### src/rtl/writeback_stage_pkg.sv
// ---------------------------------------------------------------------------
// writeback_stage_pkg
// Shared constants and types for the writeback stage slice.
//   DATA_W / NUM_REGS / REG_NUM_W : datapath and register-file geometry
//   OP_* : one-hot op-class encoding, bit order {str, ld, jmp, cmp, alu}
//   FLAG_* : bit positions of N, Z, C, V inside the 4-bit flags word
// ---------------------------------------------------------------------------
package writeback_stage_pkg;

  localparam int DATA_W    = 32;
  localparam int NUM_REGS  = 16;
  localparam int REG_NUM_W = $clog2(NUM_REGS);

  typedef logic [4:0] op_class_t;

  localparam op_class_t OP_ALU = 5'b00001;
  localparam op_class_t OP_CMP = 5'b00010;
  localparam op_class_t OP_JMP = 5'b00100;
  localparam op_class_t OP_LD  = 5'b01000;
  localparam op_class_t OP_STR = 5'b10000;

  localparam int FLAG_N = 3;
  localparam int FLAG_Z = 2;
  localparam int FLAG_C = 1;
  localparam int FLAG_V = 0;

  // A held instruction only waits on memory when it is exactly a load;
  // malformed op classes that happen to include the load bit retire at once.
  function automatic logic op_is_load(op_class_t op);
    return op == OP_LD;
  endfunction

endpackage

### src/rtl/writeback_stage_regfile_2r1w.sv
// ---------------------------------------------------------------------------
// regfile_2r1w
// NUM_REGS x DATA_W register file, two asynchronous read ports with write
// bypass, one synchronous write port, synchronous reset to zero.
// Ports:
//   clk, rst          : clock, synchronous active-high reset
//   we, wnum, wval    : write enable / register number / write data
//   ra_num, ra_val    : read port A address / data (bypassed)
//   rb_num, rb_val    : read port B address / data (bypassed)
// ---------------------------------------------------------------------------
module regfile_2r1w
  import writeback_stage_pkg::*;
#(
  parameter int NUM_REGS = writeback_stage_pkg::NUM_REGS,
  parameter int DATA_W   = writeback_stage_pkg::DATA_W
) (
  input  logic                        clk,
  input  logic                        rst,
  input  logic                        we,
  input  logic [$clog2(NUM_REGS)-1:0] wnum,
  input  logic [DATA_W-1:0]           wval,
  input  logic [$clog2(NUM_REGS)-1:0] ra_num,
  output logic [DATA_W-1:0]           ra_val,
  input  logic [$clog2(NUM_REGS)-1:0] rb_num,
  output logic [DATA_W-1:0]           rb_val
);

  logic [DATA_W-1:0] regs [NUM_REGS];

  // Storage: every register is writable, including r0.
  always_ff @(posedge clk) begin
    if (rst) begin
      for (int i = 0; i < NUM_REGS; i++) begin
        regs[i] <= '0;
      end
    end else if (we) begin
      regs[wnum] <= wval;
    end
  end

  // A write in flight this cycle is visible to readers before it lands.
  assign ra_val = (we && (wnum == ra_num)) ? wval : regs[ra_num];
  assign rb_val = (we && (wnum == rb_num)) ? wval : regs[rb_num];

endmodule

### src/rtl/writeback_stage.sv
// ---------------------------------------------------------------------------
// writeback_stage
// Final pipeline stage. Holds one MEM/WB entry, waits on load data when
// needed, then commits ALU/load results to the register file or compare
// flags to NZCV. Exposes two bypassed register read ports for decode and
// the wb_* tap for execute forwarding.
// Optional build macro: WRITEBACK_PERF_CNT_EN adds retire_count and
// ld_stall_count outputs.
// Ports:
//   clk, rst                   : clock, synchronous active-high reset
//   in_valid / in_ready        : handshake with the memory stage
//   in_rd_num, in_result,
//   in_flags, in_is_*_op       : incoming instruction fields
//   mem_val_passthrough,
//   mem_ready                  : load data and its valid strobe
//   rf_rd_{a,b}_num / _val     : decode read ports
//   wb_en, wb_num, wb_val      : register write happening this cycle
//   flags                      : architectural NZCV
//   stall_out                  : held load still waiting on memory
//   retire_count,
//   ld_stall_count             : performance counters (macro only)
// ---------------------------------------------------------------------------
module writeback_stage
  import writeback_stage_pkg::*;
#(
  parameter int NUM_REGS = writeback_stage_pkg::NUM_REGS,
  parameter int DATA_W   = writeback_stage_pkg::DATA_W
) (
  input  logic                        clk,
  input  logic                        rst,
  input  logic                        in_valid,
  output logic                        in_ready,
  input  logic [$clog2(NUM_REGS)-1:0] in_rd_num,
  input  logic [DATA_W-1:0]           in_result,
  input  logic [3:0]                  in_flags,
  input  logic                        in_is_alu_op,
  input  logic                        in_is_cmp_op,
  input  logic                        in_is_jmp_op,
  input  logic                        in_is_ld_op,
  input  logic                        in_is_str_op,
  input  logic [DATA_W-1:0]           mem_val_passthrough,
  input  logic                        mem_ready,
  input  logic [$clog2(NUM_REGS)-1:0] rf_rd_a_num,
  input  logic [$clog2(NUM_REGS)-1:0] rf_rd_b_num,
  output logic [DATA_W-1:0]           rf_rd_a_val,
  output logic [DATA_W-1:0]           rf_rd_b_val,
  output logic                        wb_en,
  output logic [$clog2(NUM_REGS)-1:0] wb_num,
  output logic [DATA_W-1:0]           wb_val,
  output logic [3:0]                  flags,
  output logic                        stall_out
`ifdef WRITEBACK_PERF_CNT_EN
  ,
  output logic [31:0]                 retire_count,
  output logic [31:0]                 ld_stall_count
`endif
);

  logic                        ent_valid;
  logic [$clog2(NUM_REGS)-1:0] ent_rd;
  logic [DATA_W-1:0]           ent_result;
  logic [3:0]                  ent_flags;
  op_class_t                   ent_op;

  op_class_t in_op;
  logic      ent_is_ld;
  logic      complete;
  logic      accept;

  assign in_op = {in_is_str_op, in_is_ld_op, in_is_jmp_op, in_is_cmp_op, in_is_alu_op};

  assign ent_is_ld = op_is_load(ent_op);
  assign complete  = ent_valid && (!ent_is_ld || mem_ready);
  assign stall_out = ent_valid && ent_is_ld && !mem_ready;
  // Retiring and refilling happen in the same cycle, so a full slot that is
  // completing still looks ready upstream.
  assign in_ready  = !ent_valid || complete;
  assign accept    = in_valid && in_ready;

  // Entry slot: refill on accept, empty on complete, dropped on reset.
  always_ff @(posedge clk) begin
    if (rst) begin
      ent_valid  <= 1'b0;
      ent_rd     <= '0;
      ent_result <= '0;
      ent_flags  <= '0;
      ent_op     <= '0;
    end else if (accept) begin
      ent_valid  <= 1'b1;
      ent_rd     <= in_rd_num;
      ent_result <= in_result;
      ent_flags  <= in_flags;
      ent_op     <= in_op;
    end else if (complete) begin
      ent_valid  <= 1'b0;
    end
  end

  // Write request decode. Illegal op classes fall into default and retire
  // without touching any state.
  always_comb begin
    wb_en  = 1'b0;
    wb_num = '0;
    wb_val = '0;
    if (ent_valid) begin
      case (ent_op)
        OP_ALU: begin
          wb_en  = 1'b1;
          wb_num = ent_rd;
          wb_val = ent_result;
        end
        OP_LD: begin
          if (mem_ready) begin
            wb_en  = 1'b1;
            wb_num = ent_rd;
            wb_val = mem_val_passthrough;
          end
        end
        default: begin
        end
      endcase
    end
  end

  // Architectural NZCV only moves when a compare retires.
  always_ff @(posedge clk) begin
    if (rst) begin
      flags <= '0;
    end else if (complete && (ent_op == OP_CMP)) begin
      flags <= ent_flags;
    end
  end

  regfile_2r1w #(
    .NUM_REGS (NUM_REGS),
    .DATA_W   (DATA_W)
  ) u_regfile (
    .clk    (clk),
    .rst    (rst),
    .we     (wb_en),
    .wnum   (wb_num),
    .wval   (wb_val),
    .ra_num (rf_rd_a_num),
    .ra_val (rf_rd_a_val),
    .rb_num (rf_rd_b_num),
    .rb_val (rf_rd_b_val)
  );

`ifdef WRITEBACK_PERF_CNT_EN
  // Free-running counters; both wrap naturally at 2^32.
  always_ff @(posedge clk) begin
    if (rst) begin
      retire_count   <= '0;
      ld_stall_count <= '0;
    end else begin
      if (complete) begin
        retire_count <= retire_count + 32'd1;
      end
      if (stall_out) begin
        ld_stall_count <= ld_stall_count + 32'd1;
      end
    end
  end
`endif

endmodule

### config.mk
export PLATFORM = asap7
export DESIGN_NAME = writeback_stage
export DESIGN_NICKNAME = d
export VERILOG_FILES = /design/src/rtl/writeback_stage_pkg.sv /design/src/rtl/writeback_stage_regfile_2r1w.sv /design/src/rtl/writeback_stage.sv
export SDC_FILE = /design/constraint.sdc
export NUM_CORES = 1
export LEC_CHECK = 0
export BUFFER_PORTS_ARGS = -buffer_cell BUFx4_ASAP7_75t_R
export CORE_MARGIN = 1
export CORE_UTILIZATION = 30
export CORNER = BC
export CTS_BUF_LIST = BUFx2_ASAP7_75t_R BUFx4_ASAP7_75t_R BUFx8_ASAP7_75t_R
export CTS_CLUSTER_SIZE = 24
export DETAILED_ROUTE_END_ITERATION = 8
export PLACE_DENSITY = 0.51
export SYNTH_ARGS = -nofsm -noshare
export SYNTH_HDL_FRONTEND = slang
export SYNTH_SLANG_ARGS = --single-unit
### constraint.sdc
# times in ps, capacitances in fF
create_clock -name clk -period 833 [get_ports clk]
set_input_delay 166.6 -clock clk [delete_from_list [all_inputs] [get_ports clk]]
set_output_delay 166.6 -clock clk [all_outputs]
set_load 3 [all_outputs]
# After elaboration in Yosys (flattened, before gate mapping)

Memory sizes are Yosys's and may differ from the RTL's.
Index checks and enable logic that the tools add are counted.
Widths: inputs -> output; s select.

Eq/ne operators: 5
Reduce and logical (&&, ||, !) cells: 14
Mux-type cells: 21

Operators by type and width:

| kind               | count |
|---|---|
| $mux 32            | 5 |
| $pmux 32 s2        | 1 |
| $reduce_or 32->1   | 1 |
| $mux 4             | 3 |
| $mux 1             | 10 |
| $eq 4x4->1         | 2 |
| $pmux 4 s2         | 1 |
| $logic_and 1x1->1  | 7 |
| $eq 5x1->1 const B | 1 |
| $eq 5x2->1 const B | 1 |
| $eq 5x4->1 const B | 1 |
| $logic_not 1->1    | 3 |
| $logic_or 1x1->1   | 2 |
| $pmux 1 s2         | 1 |
| $reduce_bool 2->1  | 1 |

Memories: 1
Logic and storage cells: 47
Bits in writable memories: 512
Output and inout bits: 107
Flip-flop bits (word level): 50

Memory list:

| memory         | words | width | read ports | clocked after Yosys merged registers in | wr ports | RTL line                           | source |
|---|---|---|---|---|---|---|---|
| u_regfile.regs | 16    | 32    | 2          | 0                                       | 16       | writeback_stage_regfile_2r1w.sv:28 | `logic [DATA_W-1:0] regs [NUM_REGS];` |

# Longest topological paths before layout

Gate-level depths: netlist of the first run.

Depth in word-level cells: 8
Depth in mapped cells: 9
Mapped depth without buffers: 6

# Hierarchy

Synthesis of the first run repeated with hierarchy kept, for this count alone.

Cells, all modules: 4128
Area, all modules: 500.488 um^2

By module, submodules not included:

| module          | seq. area each (um^2) | area an instance (um^2) | cells each | times used |
|---|---|---|---|---|
| regfile_2r1w    | 149.299               | 462.667                 | 3819       | 1 |
| writeback_stage | 14.580                | 37.821                  | 309        | 1 |

# Worst setup path before layout of the first run

OpenSTA, ideal clock, no wires.

Kind: input to output
From: input port rf_rd_a_num[0]
To: output port rf_rd_a_val[30]
Stages on the path: 8
Setup slack: 331.0 ps
Required time: 666.4 ps
Arrival time: 335.4 ps
Path through: BUFx2 BUFx2 BUFx2 NAND2x1 OA211x2 OA33x2 AND2x2 OA21x2

Word-level cells in the longest chain between the ends: 3
Elaborated cells on any way between the ends: 4
Those cells by class: 1 x eq/ne; 1 x mux; 1 x reduce/logical; 1 x memory

RTL lines:

| item                                                  | RTL line                           | source |
|---|---|---|
| start, declared                                       | writeback_stage.sv:43              | `input logic [$clog2(NUM_REGS)-1:0] rf_rd_a_num,` |
| branches (longest 2 deep; another with $mem_v2 16x32) | n/a                                |  |
| $mux 32 *                                             | writeback_stage_regfile_2r1w.sv:42 | `assign ra_val = (we && (wnum == ra_num)) ? wval : regs[ra_num];` |
| end, declared                                         | writeback_stage.sv:45              | `output logic [DATA_W-1:0] rf_rd_a_val,` |

Mark *: on every way between the ends.

# Worst setup path in the final report of the first run

From: input port rf_rd_a_num[2]
To: output port rf_rd_a_val[27]

The elaborated chain is that of the path after synthesis.

==> results.md, run 1 <==
* Largest net degree at the start of global routing at between 100 and 150
* Total GRT Usage at 10.7%
* Crit path time final at 680 ps
* Hold-fix buffers, CTS at 0
* DP HPWL at around 10 mm
* Post-Place Worst Slack at approximately 180 ps
* WS Path Type: in -> out
* Synth area leader: DFFHQNx1
* Crit. End Element: primary output
* H-tree levels at 3
* Vias in the first global route at 36206
* Static leakage at roughly 350 nW
* First-pass DRT Iterations at 6
* Largest cells by area after synthesis: DFFHQNx1 32%, OA211x2 20%, AO21x1 9.4%
* Core outline area at between 0.0015 and 0.002 mm²
* CP dominant cell by count: BUFx4
* Crit path max-delay cell type: INVx2
* M4 WL at between 2 and 2.5 mm
* Die Height at 43.4 µm
* Yosys Warn Count at 1
* Clk buf depth at 3
* Fill cells at 7957
* Slew headroom at -8.38%
* Period utilization at 81.6%
* CTS Root Cell: BUFx8
* R2R depth at 9
* M2 wire length at roughly 7.4 mm
* Final setup viols at 0
* Post-Route WL at 17.7 mm
* Diode count at 0
* Netlist cell types at 31
* Ys flop type: DFFHQNx1
* Vias after detailed routing at roughly 43000
* Routed len/inst at ~4 µm
* RSZ-0062 raised after global routing: no
* Peak VDD IR at approximately 1200 µV
* Total CTS buffers at 71
* Wire length on M3 at about 8 mm
* Syn Inst Count at between 4000 and 5000
* IO Port Bufs at roughly 200
* Startpoint Class: input pin
* Placement row count at ~150
* # clock sinks at about 560
* Failing checks: max-slew violations
* Area of the multi-input gates at slightly below 300 µm²
* Ports at 196
* Run status: finished with violations
* PD cells at around 4400 mW/mm²
* Cts repair resizes at 0
* Worst Tran Pin Value at 347 ps
* Share of layout cells above drive strength 1 at a little under two fifths
* Max Fanout on Critical Path at a little over 60
* Post-layout net count at 4209
* Final hold viol count at 0
* Area grow syn2layout at 3.16%
* Critical path depth at 8
* Clock Skew at around 4 ps
* Iteration-0 DRC Markers at 1334
* Initial core utilization at a little under a third
* CP cell instances: BUFx4 -> INVx2 -> BUFx6f -> OA211x2 -> OA33x2 -> AND2x2 -> OA21x2 -> BUFx4
* Critical Path Max Stage Delay at 78 ps
* Seq cells post-synth at roughly 560
* # Post-CTS Setup Buffers at 0
* Clk slew on worst S/H paths at around 12 ps
* Final ANT Viol Nets at 0
* Final worst slack at around 150 ps
* Total grt overflow at 0
* Register Area at 164 µm²
* Worst-Skew Late Latency at ~73 ps
* Cell Area, Synth at a little over 500 µm²
* Post-route DRC at 0
* Die area at about 0.0019 mm²
* Ys async rst share at 0%
* Die span in x at 43.4 µm
* Buf/Inv on CP at 4
* CP delay by family, top: buffers and inverters
* Worst Path Arrival at just over 500 ps
* F_max at 1470 MHz
* Seq/Total Area, Yosys at 31.8%
* Most frequent cells after synthesis: 882 x OA211x2, 564 x INVx1, 562 x DFFHQNx1
* Setup TNS Final at 0 ps
* Cells on Worst Hold Path at 2
* Count leader, synth: OA211x2
* GPL Wtd Cong at about 0.56
* Max-cap viol count at 0
* Worst EP required at roughly 670 ps
* Final Max Slew Viols at 32
* Syn_nets at 4399
* Vias per cell at ~9.5
* Hold Crit Class: reg -> reg
* Synth Area per Inst at around 0.12 µm²
* Post-synth top area share at a little under a third
* CTS tree: done
* Global-route wire length before repair at ~25 mm
## area by class of cell
| type | count | area share (%) |
|---|---|---|
| Timing Repair Buffer | 253 | 4.95 |
| Tap cell | 383 | 2.10 |
| Multi-Input combinational cell | 2665 | 54.2 |
| Sequential cell | 562 | 30.8 |
| Clock inverter | 7 | 0.0905 |
| Inverter | 567 | 4.69 |
| Clock buffer | 109 | 3.13 |
## per-stage QoR
stage / power (W) / cells / area [µm²] / utilization (%) / hold WS (ps)
floorplan: 0.00135 / 4310 / 515 / - / 45.5
global placement: 0.00144 / 4429 / 514 / 30.1 / 46.6
detailed placement: 0.00144 / 4430 / 514 / 30.1 / 47.5
CTS: 0.00231 / 4546 / 531 / 31.1 / 47.9
global route: 0.00237 / 4546 / 531 / 31.1 / 50.0
finish: 0.00232 / 4546 / 531 / 31.1 / 47.9
## worst paths after layout
path	startpoint	endpoint	slack, ps
worst max-delay path	rf_rd_a_num[2]	rf_rd_a_val[27]	153
worst min-delay path	u_regfile.regs[2][17]	u_regfile.regs[2][17]	48
worst max register to register	ent_op[0]	u_regfile.regs[14][24]	313
worst min register to register	u_regfile.regs[2][17]	u_regfile.regs[2][17]	48
## logic make-up after synthesis
| kind of cell | count (synthesis) | synth area share (%) |
|---|---|---|
| xor gates and xnor gates | 7 | 0.218 |
| buffers and inverters | 1083 | 12.3 |
| and+or+nand+nor | 769 | 13.4 |
| AOI/OAI and AO/OA | 1889 | 42.3 |
| DFF | 562 | 31.8 |
## routing by layer
| layer | up-vias | global-route usage (%) | share of wire, % |
|---|---|---|---|
| M2 | 24829 | 27.1 | 42 |
| M6 | 0 | 0.0616 | 0.11 |
| M3 | 3040 | 20.1 | 45 |
| M7 | - | 0 | 0 |
| M1 | 15142 | - | - |
| M5 | 8 | 1.40 | 1.3 |
| M4 | 205 | 3.59 | 12 |
## state kept, by name, indices dropped and copies added, names as in the netlist
signal,count
ent_op,5
u_regfile.regs,512
ent_flags,4
ent_rd,4
ent_valid,1
flags,4
ent_result,32
## worst reg2reg max path, stage by stage, from the launching register on
cell	delay, ps
DFFHQNx1	36
BUFx3	34
INVx3	13
BUFx3	31
NAND2x1	54
AO211x2	66
INVx3	51
BUFx6f	40
AND2x2	143
AO21x1	50
## cell usage in the layout, fill, tap and decap left out, types with 38 or more instances in the layout
master / netlist / routed
AND2x2: 41 / 41
AO21x1: 552 / 552
AOI211x1: 161 / 161
BUFx3: 38 / 41
BUFx4: 0 / 192
BUFx8: 0 / 85
DFFHQNx1: 562 / 562
INVx1: 564 / 561
NAND2x1: 532 / 532
NOR2x1: 44 / 44
OA211x2: 882 / 882
OA21x2: 97 / 97
OA33x2: 128 / 128
OR2x2: 38 / 38
## power breakdown
group	switching, W	total (W)	internal, W
clock network	0.000398	0.000897	0.000499
logic	0.000213	0.000390	0.000177
registers	0.00000378	0.00103	0.00103
total	0.000615	0.00232	0.00170
(Power assumes the default switching activity.)
==> run 2: changes to the inputs <==
clock period = 690 ps   (was 833 ps; I/O delays follow)
==> run 2 against run 1 <==
Compared with the run above: the run now ends clean; final area is 0.43% higher; cell count increased by 0.48%; clock-buffer cell count decreased by 3.
==> results.md, run 2 (synthesis gave the netlist of run 1 again) <==
* Peak VDD IR at between 1500 and 2000 µV
* H-tree levels at 3
* Post-DP Area at roughly 520 µm²
* Hold-fix buffers, CTS at 0
* Share of layout cells above drive strength 1 at between 30% and 40%
* Design Area, Final at 534 µm²
* PD cells at around 5300 mW/mm²
* CP cell instances: BUFx4 -> INVx2 -> BUFx3 -> OA211x2 -> OA33x2 -> AND2x2 -> OA21x2 -> BUFx4
* GPL Wtd Cong at around 0.57
* Global-route wire length before repair at ~24 mm
* # clock sinks at about 560
* Worst Tran Pin Value at 295 ps
* First-pass DRT Iterations at 5
* Startpoint Class: input pin
* Worst Path Arrival at roughly 460 ps
* Diode count at 0
* Total grt overflow at 0
* Vias in the first global route at 35747
* Final setup viols at 0
* Initial core utilization at a little under a third
* Final ANT Viol Nets at 0
* Vias per cell at between 9 and 10
* # Post-CTS Setup Buffers at 0
* Core outline area at roughly 0.0017 mm²
* Final Max Slew Viols at 0
* Hold Crit Class: reg -> reg
* Critical Path Max Stage Delay at roughly 54 ps
* Static leakage at 349 nW
* CTS Root Cell: BUFx8
* Die Height at 43.4 µm
* Largest registers: u_regfile.regs x512, ent_result x32, ent_op x5
* Crit path time final at 597 ps
* Most common cell after layout, fill and taps aside: OA211x2
* Placement row count at 153
* Max reg flops at 512
* Period utilization at between 80% and 90%
* Final hold viol count at 0
* Max Fanout on Critical Path at 59
* Worst-Skew Late Latency at 74 ps
* Clk slew on worst S/H paths at roughly 12 ps
* CP dominant cell by count: BUFx4
* IO Port Bufs at between 150 and 200
* Die span in x at ~43 µm
* RSZ-0062 raised after global routing: no
* Ports at between 150 and 200
* Max-cap viol count at 0
* DP HPWL at 10.3 mm
* Setup TNS Final at 0 ps
* Total GRT Usage at 10.4%
* CTS tree: done
* Clock Skew at approximately 5.2 ps
* Vias after detailed routing at roughly 43000
* Die area at 0.00189 mm²
* Crit path max-delay cell type: INVx2
* Run status: finished, final reports clean
* Routed len/inst at about 3.8 µm
* Cts repair resizes at 0
* Iteration-0 DRC Markers at 1602
* Clk buf depth at 3
* Largest net degree at the start of global routing at around 160
* Post-Route WL at approximately 17 mm
* Total CTS buffers at 71
* Slew headroom at under 10%
* Top reg by flops: u_regfile.regs
* Crit. End Element: primary output
* Commonest cells after routing, fill and taps aside: 882 x OA211x2, 562 x DFFHQNx1, 561 x INVx1
* F_max at roughly 1700 MHz
* Post-layout net count at approximately 4200
* Post-route DRC at 0
* Area grow syn2layout at 3.61%
* Worst EP required at 552 ps
* WS Path Type: in -> out
==> run 2: metal layers <==
layer	GRT usage [%]	vias up	wire length [µm]
M2	27.6	24472	7530
M4	3.28	212	1920
M3	18.8	3056	7520
M1	-	15182	-
M5	1.51	8	254
M7	0	-	0
M6	0.0843	0	22
==> run 2: worst paths after layout <==
| kind | start | end | slack [ps] | depth (start not counted) |
|---|---|---|---|---|
| worst max-delay path | rf_rd_a_num[2] | rf_rd_a_val[13] | 93 | 8 |
| worst min-delay path | u_regfile.regs[2][17] | u_regfile.regs[2][17] | 49 | 2 |
| worst max register to register | ent_op[0] | u_regfile.regs[7][4] | 212 | 7 |
| worst min register to register | u_regfile.regs[2][17] | u_regfile.regs[2][17] | 49 | 2 |
==> run 2: metrics by stage <==
step | hold slack [ps] | total power [W] | std cells | utilization (%) | worst slack, ps
final | 49.1 | 0.00280 | 4568 | 31.2 | 93.1
after global routing | 49.9 | 0.00287 | 4568 | 31.2 | 79.1
after CTS | 48.8 | 0.00280 | 4567 | 31.2 | 100
after detailed placement | 48.5 | 0.00174 | 4447 | 30.2 | 122
after global placement | 46.7 | 0.00174 | 4447 | 30.2 | 120
after floorplan | 45.5 | 0.00163 | 4310 | - | 245
==> run 2: final cells by class <==
class | instances | area (µm²)
clock inverter | 14 | 0.919
multi-input combinational | 2665 | 288
tap | 383 | 11.2
fill | 7988 | 1180
timing repair buffer | 271 | 28.2
inverter | 567 | 24.9
sequential | 562 | 164
clock buffer | 106 | 16.6
==> run 2: report_power, final <==
part / internal, W / leakage (nW) / switching [W]
clock network: 0.000609 / 14.6 / 0.000488
logic: 0.000208 / 242 / 0.000253
registers: 0.00124 / 92.5 / 0.00000549
==> run 2: critical path: cells and delay by family <==
family                 cells  cell delay, ps
AO/OA/AOI/OAI              3              94
buffers and inverters      4             138
AND/OR/NAND/NOR            1              19
==> run 3: changes to the inputs <==
CELL_PAD_IN_SITES_DETAIL_PLACEMENT = 1   (was default)
CELL_PAD_IN_SITES_GLOBAL_PLACEMENT = 2   (was default)
PLACE_DENSITY = 0.68   (was 0.51)
SYNTH_HIERARCHICAL = 1   (was default)
SYNTH_MINIMUM_KEEP_SIZE = 0   (was default)
==> run 3 against run 2 <==
Compared with the run above: sequential cell count stayed put; utilization is 0.42 points higher; routed wire length hardly changed; largest cell class unchanged; critical path depth stayed put; sequential share of layout area is 0.65 points higher; highest routed layer is now M5; clock power hardly changed; clock-buffer cell count is 14 higher; die area is 2.7% lower; register-to-register slack better by 43 ps.
==> results.md, run 3 <==
* Hold-fix buffers, CTS at 0
* Fill cells at 9033
* Count leader, synth: OA21x2
* Die span in x at about 43 µm
* Setup TNS Final at 0 ps
* Iteration-0 DRC Markers at between 900 and 1000
* Wire length on M3 at just over 8 mm
* Adder-Cell Fraction of Synth Area at 0%
* Clock Skew at around 7 ps
* GPL Wtd Cong at about 0.56
* Vias after detailed routing at approximately 40000
* Ys async rst share at 0%
* Crit path max-delay cell type: OR4x2
* Post-Route WL at ~17 mm
* Largest registers: u_regfile/regs x512, ent_result x32, ent_op x5
* Final Max Slew Viols at 0
* Worst Tran Pin Value at ~300 ps
* Simple-gate area share of the yosys netlist at approximately 15%
* Syn_nets at roughly 4200
* Most frequent cells after synthesis: 578 x OA21x2, 562 x DFFHQNx1, 496 x OA211x2
* RSZ-0062 raised after global routing: no
* Cell Area, Synth at 500 µm²
* Seq/Total Area, Yosys at 32.7%
* Cts repair resizes at 0
* Final setup viols at 0
* Largest family of logic cells by synthesized area: compound AO/OA/AOI/OAI gates
* Xor/xnor share of the synthesized area at less than 1%
* Crit path time final at approximately 640 ps
* Post-Place Worst Slack at 90.2 ps
* # Post-CTS Setup Buffers at 0
* Commonest cells after routing, fill and taps aside: 578 x OA21x2, 562 x DFFHQNx1, 496 x OA211x2
* Max-cap viol count at 0
* # clock sinks at ~560
* Global-route wire length before repair at 23.9 mm
* Peak VDD IR at between 1000 and 1500 µV
* Critical Path Max Stage Delay at around 63 ps
* Hold Crit Class: reg -> reg
* Final worst slack at ~53 ps
* Clk slew on worst S/H paths at 12 ps
* Slew headroom at under 10%
* DP HPWL at approximately 10 mm
* F_max at 1570 MHz
* M4 WL at ~1.5 mm
* Largest cells by area after synthesis: DFFHQNx1 33%, OA21x2 12%, OA211x2 12%
* Syn Inst Count at between 4000 and 5000
* Total GRT Usage at 10.8%
* Post-layout net count at 4082
* First-pass DRT Iterations at 5
* WS Path Type: in -> out
* Top reg by flops: u_regfile/regs
* Startpoint Class: input pin
* Max reg flops at ~510
* Ys flop type: DFFHQNx1
* Worst setup startpoint: rf_rd_b_num[0]
* Netlist cell types at 30
* Largest net degree at the start of global routing at ~130
* Ports at ~200
* Compound-Gate Fraction of Synth Area at approximately two fifths
* Most common cell after layout, fill and taps aside: OA21x2
* Worst-Skew Late Latency at 76 ps
* CTS tree: done
* Vias in the first global route at 35444
* Die Height at 42.8 µm
* Vias per cell at 9.26
* Post-synth top area share at about 33%
* Worst EP required at 552 ps
* Hold Startpoint: u_regfile/regs[8][18]
* Seq cells post-synth at 562
* Routed len/inst at between 3 and 4 µm
* CTS Root Cell: BUFx8
* Clk buf depth at 3
* Total power at 0.00279 W
* Static leakage at ~380 nW
* Worst Path Arrival at ~500 ps
* Yosys Warn Count at 33
* Area of the multi-input gates at approximately 280 µm²
* Final hold viol count at 0
* Crit. End Element: primary output
* Core outline area at between 0.0015 and 0.002 mm²
* M2 wire length at about 7.4 mm
* Initial core utilization at 30.3%
* Post-route DRC at 0
* Max Fanout on Critical Path at 72
* DR top layer: M5
* Share of layout cells above drive strength 1 at ~39%
* H-tree levels at 3
* Synth Area per Inst at between 0.1 and 0.15 µm²
* R2r startpoint: ent_op[4]
* Diode count at 0
* IO Port Bufs at 195
* Total grt overflow at 0
* Area grow syn2layout at 4.44%
* CP cell instances: BUFx12 -> BUFx16f -> AO22x1 -> OR4x2 -> BUFx3 -> AND4x1 -> AO221x1 -> BUFx4
* Placement row count at 150
* Die area at 0.00184 mm²
* Period utilization at approximately 92%
* PD cells at roughly 5300 mW/mm²
* Register Area at 164 µm²
* Synth area leader: DFFHQNx1
* Final ANT Viol Nets at 0
* Total CTS buffers at between 70 and 80
* FF-to-FF setup slack at between 200 and 300 ps
* Run status: finished, final reports clean
==> run 3: changes by cell type in the layout (fill, tap and decap cells not counted), moves of 161 or more <==
cell and change:
OA211x2 -386, INVx1 -223, OAI21x1 +362, AO21x1 -380, OA21x2 +481, AOI211x1 -161
OR3x1 +190
==> run 3: layer usage <==
| layer | vias to the layer above | track usage, % |
|---|---|---|
| M3 | 2274 | 21.5 |
| M6 | 0 | 0 |
| M5 | 0 | 1.51 |
| M7 | - | 0 |
| M4 | 209 | 2.92 |
| M2 | 23940 | 26.6 |
| M1 | 14483 | - |
==> run 3: cell type report <==
type                    count  area share, %
flip-flops and latches    562           31.4
clock buffers             120           3.39
inverters                 345           2.91
clock inverters             5         0.0809
multi-input cells        2715           54.1
repair buffers            295           6.02
well taps                 376           2.10
==> run 3: through the flow <==
step | cells | cell area (µm²) | util (%) | hold slack, ps
floorplan | 4128 | 500 | - | 45.2
global placement | 4290 | 504 | 30.5 | 46.1
detailed placement | 4290 | 504 | 30.5 | 46.3
CTS | 4415 | 522 | 31.6 | 46.7
global route | 4418 | 523 | 31.7 | 46.9
finish | 4418 | 523 | 31.7 | 46.4
==> run 3: final timing paths <==
check,endpoint,cells after the start
max reg2reg,u_regfile/regs[11][9],10
max,rf_rd_b_val[11],8
min,u_regfile/regs[8][18],2
min reg2reg,u_regfile/regs[8][18],2
==> run 3: power by group <==
group	switching, W	leakage [nW]	internal (W)
clock network	0.000490	15.1	0.000635
logic	0.000226	270	0.000191
registers	0.00000536	92.5	0.00124
==> run 3: logic make-up (layout without fill, tap and decap cells) <==
group,Yosys count,in the layout
AOI/OAI and AO/OA,1857,1857
buffers and inverters,851,765
DFF,562,562
and+or+nand+nor,853,853
xor gates and xnor gates,5,5
==> run 3: critical path: cells and delay by family <==
kind | cells | cell delay [ps]
simple gates | 2 | 82
compound gates | 2 | 80
buf+inv | 4 | 111
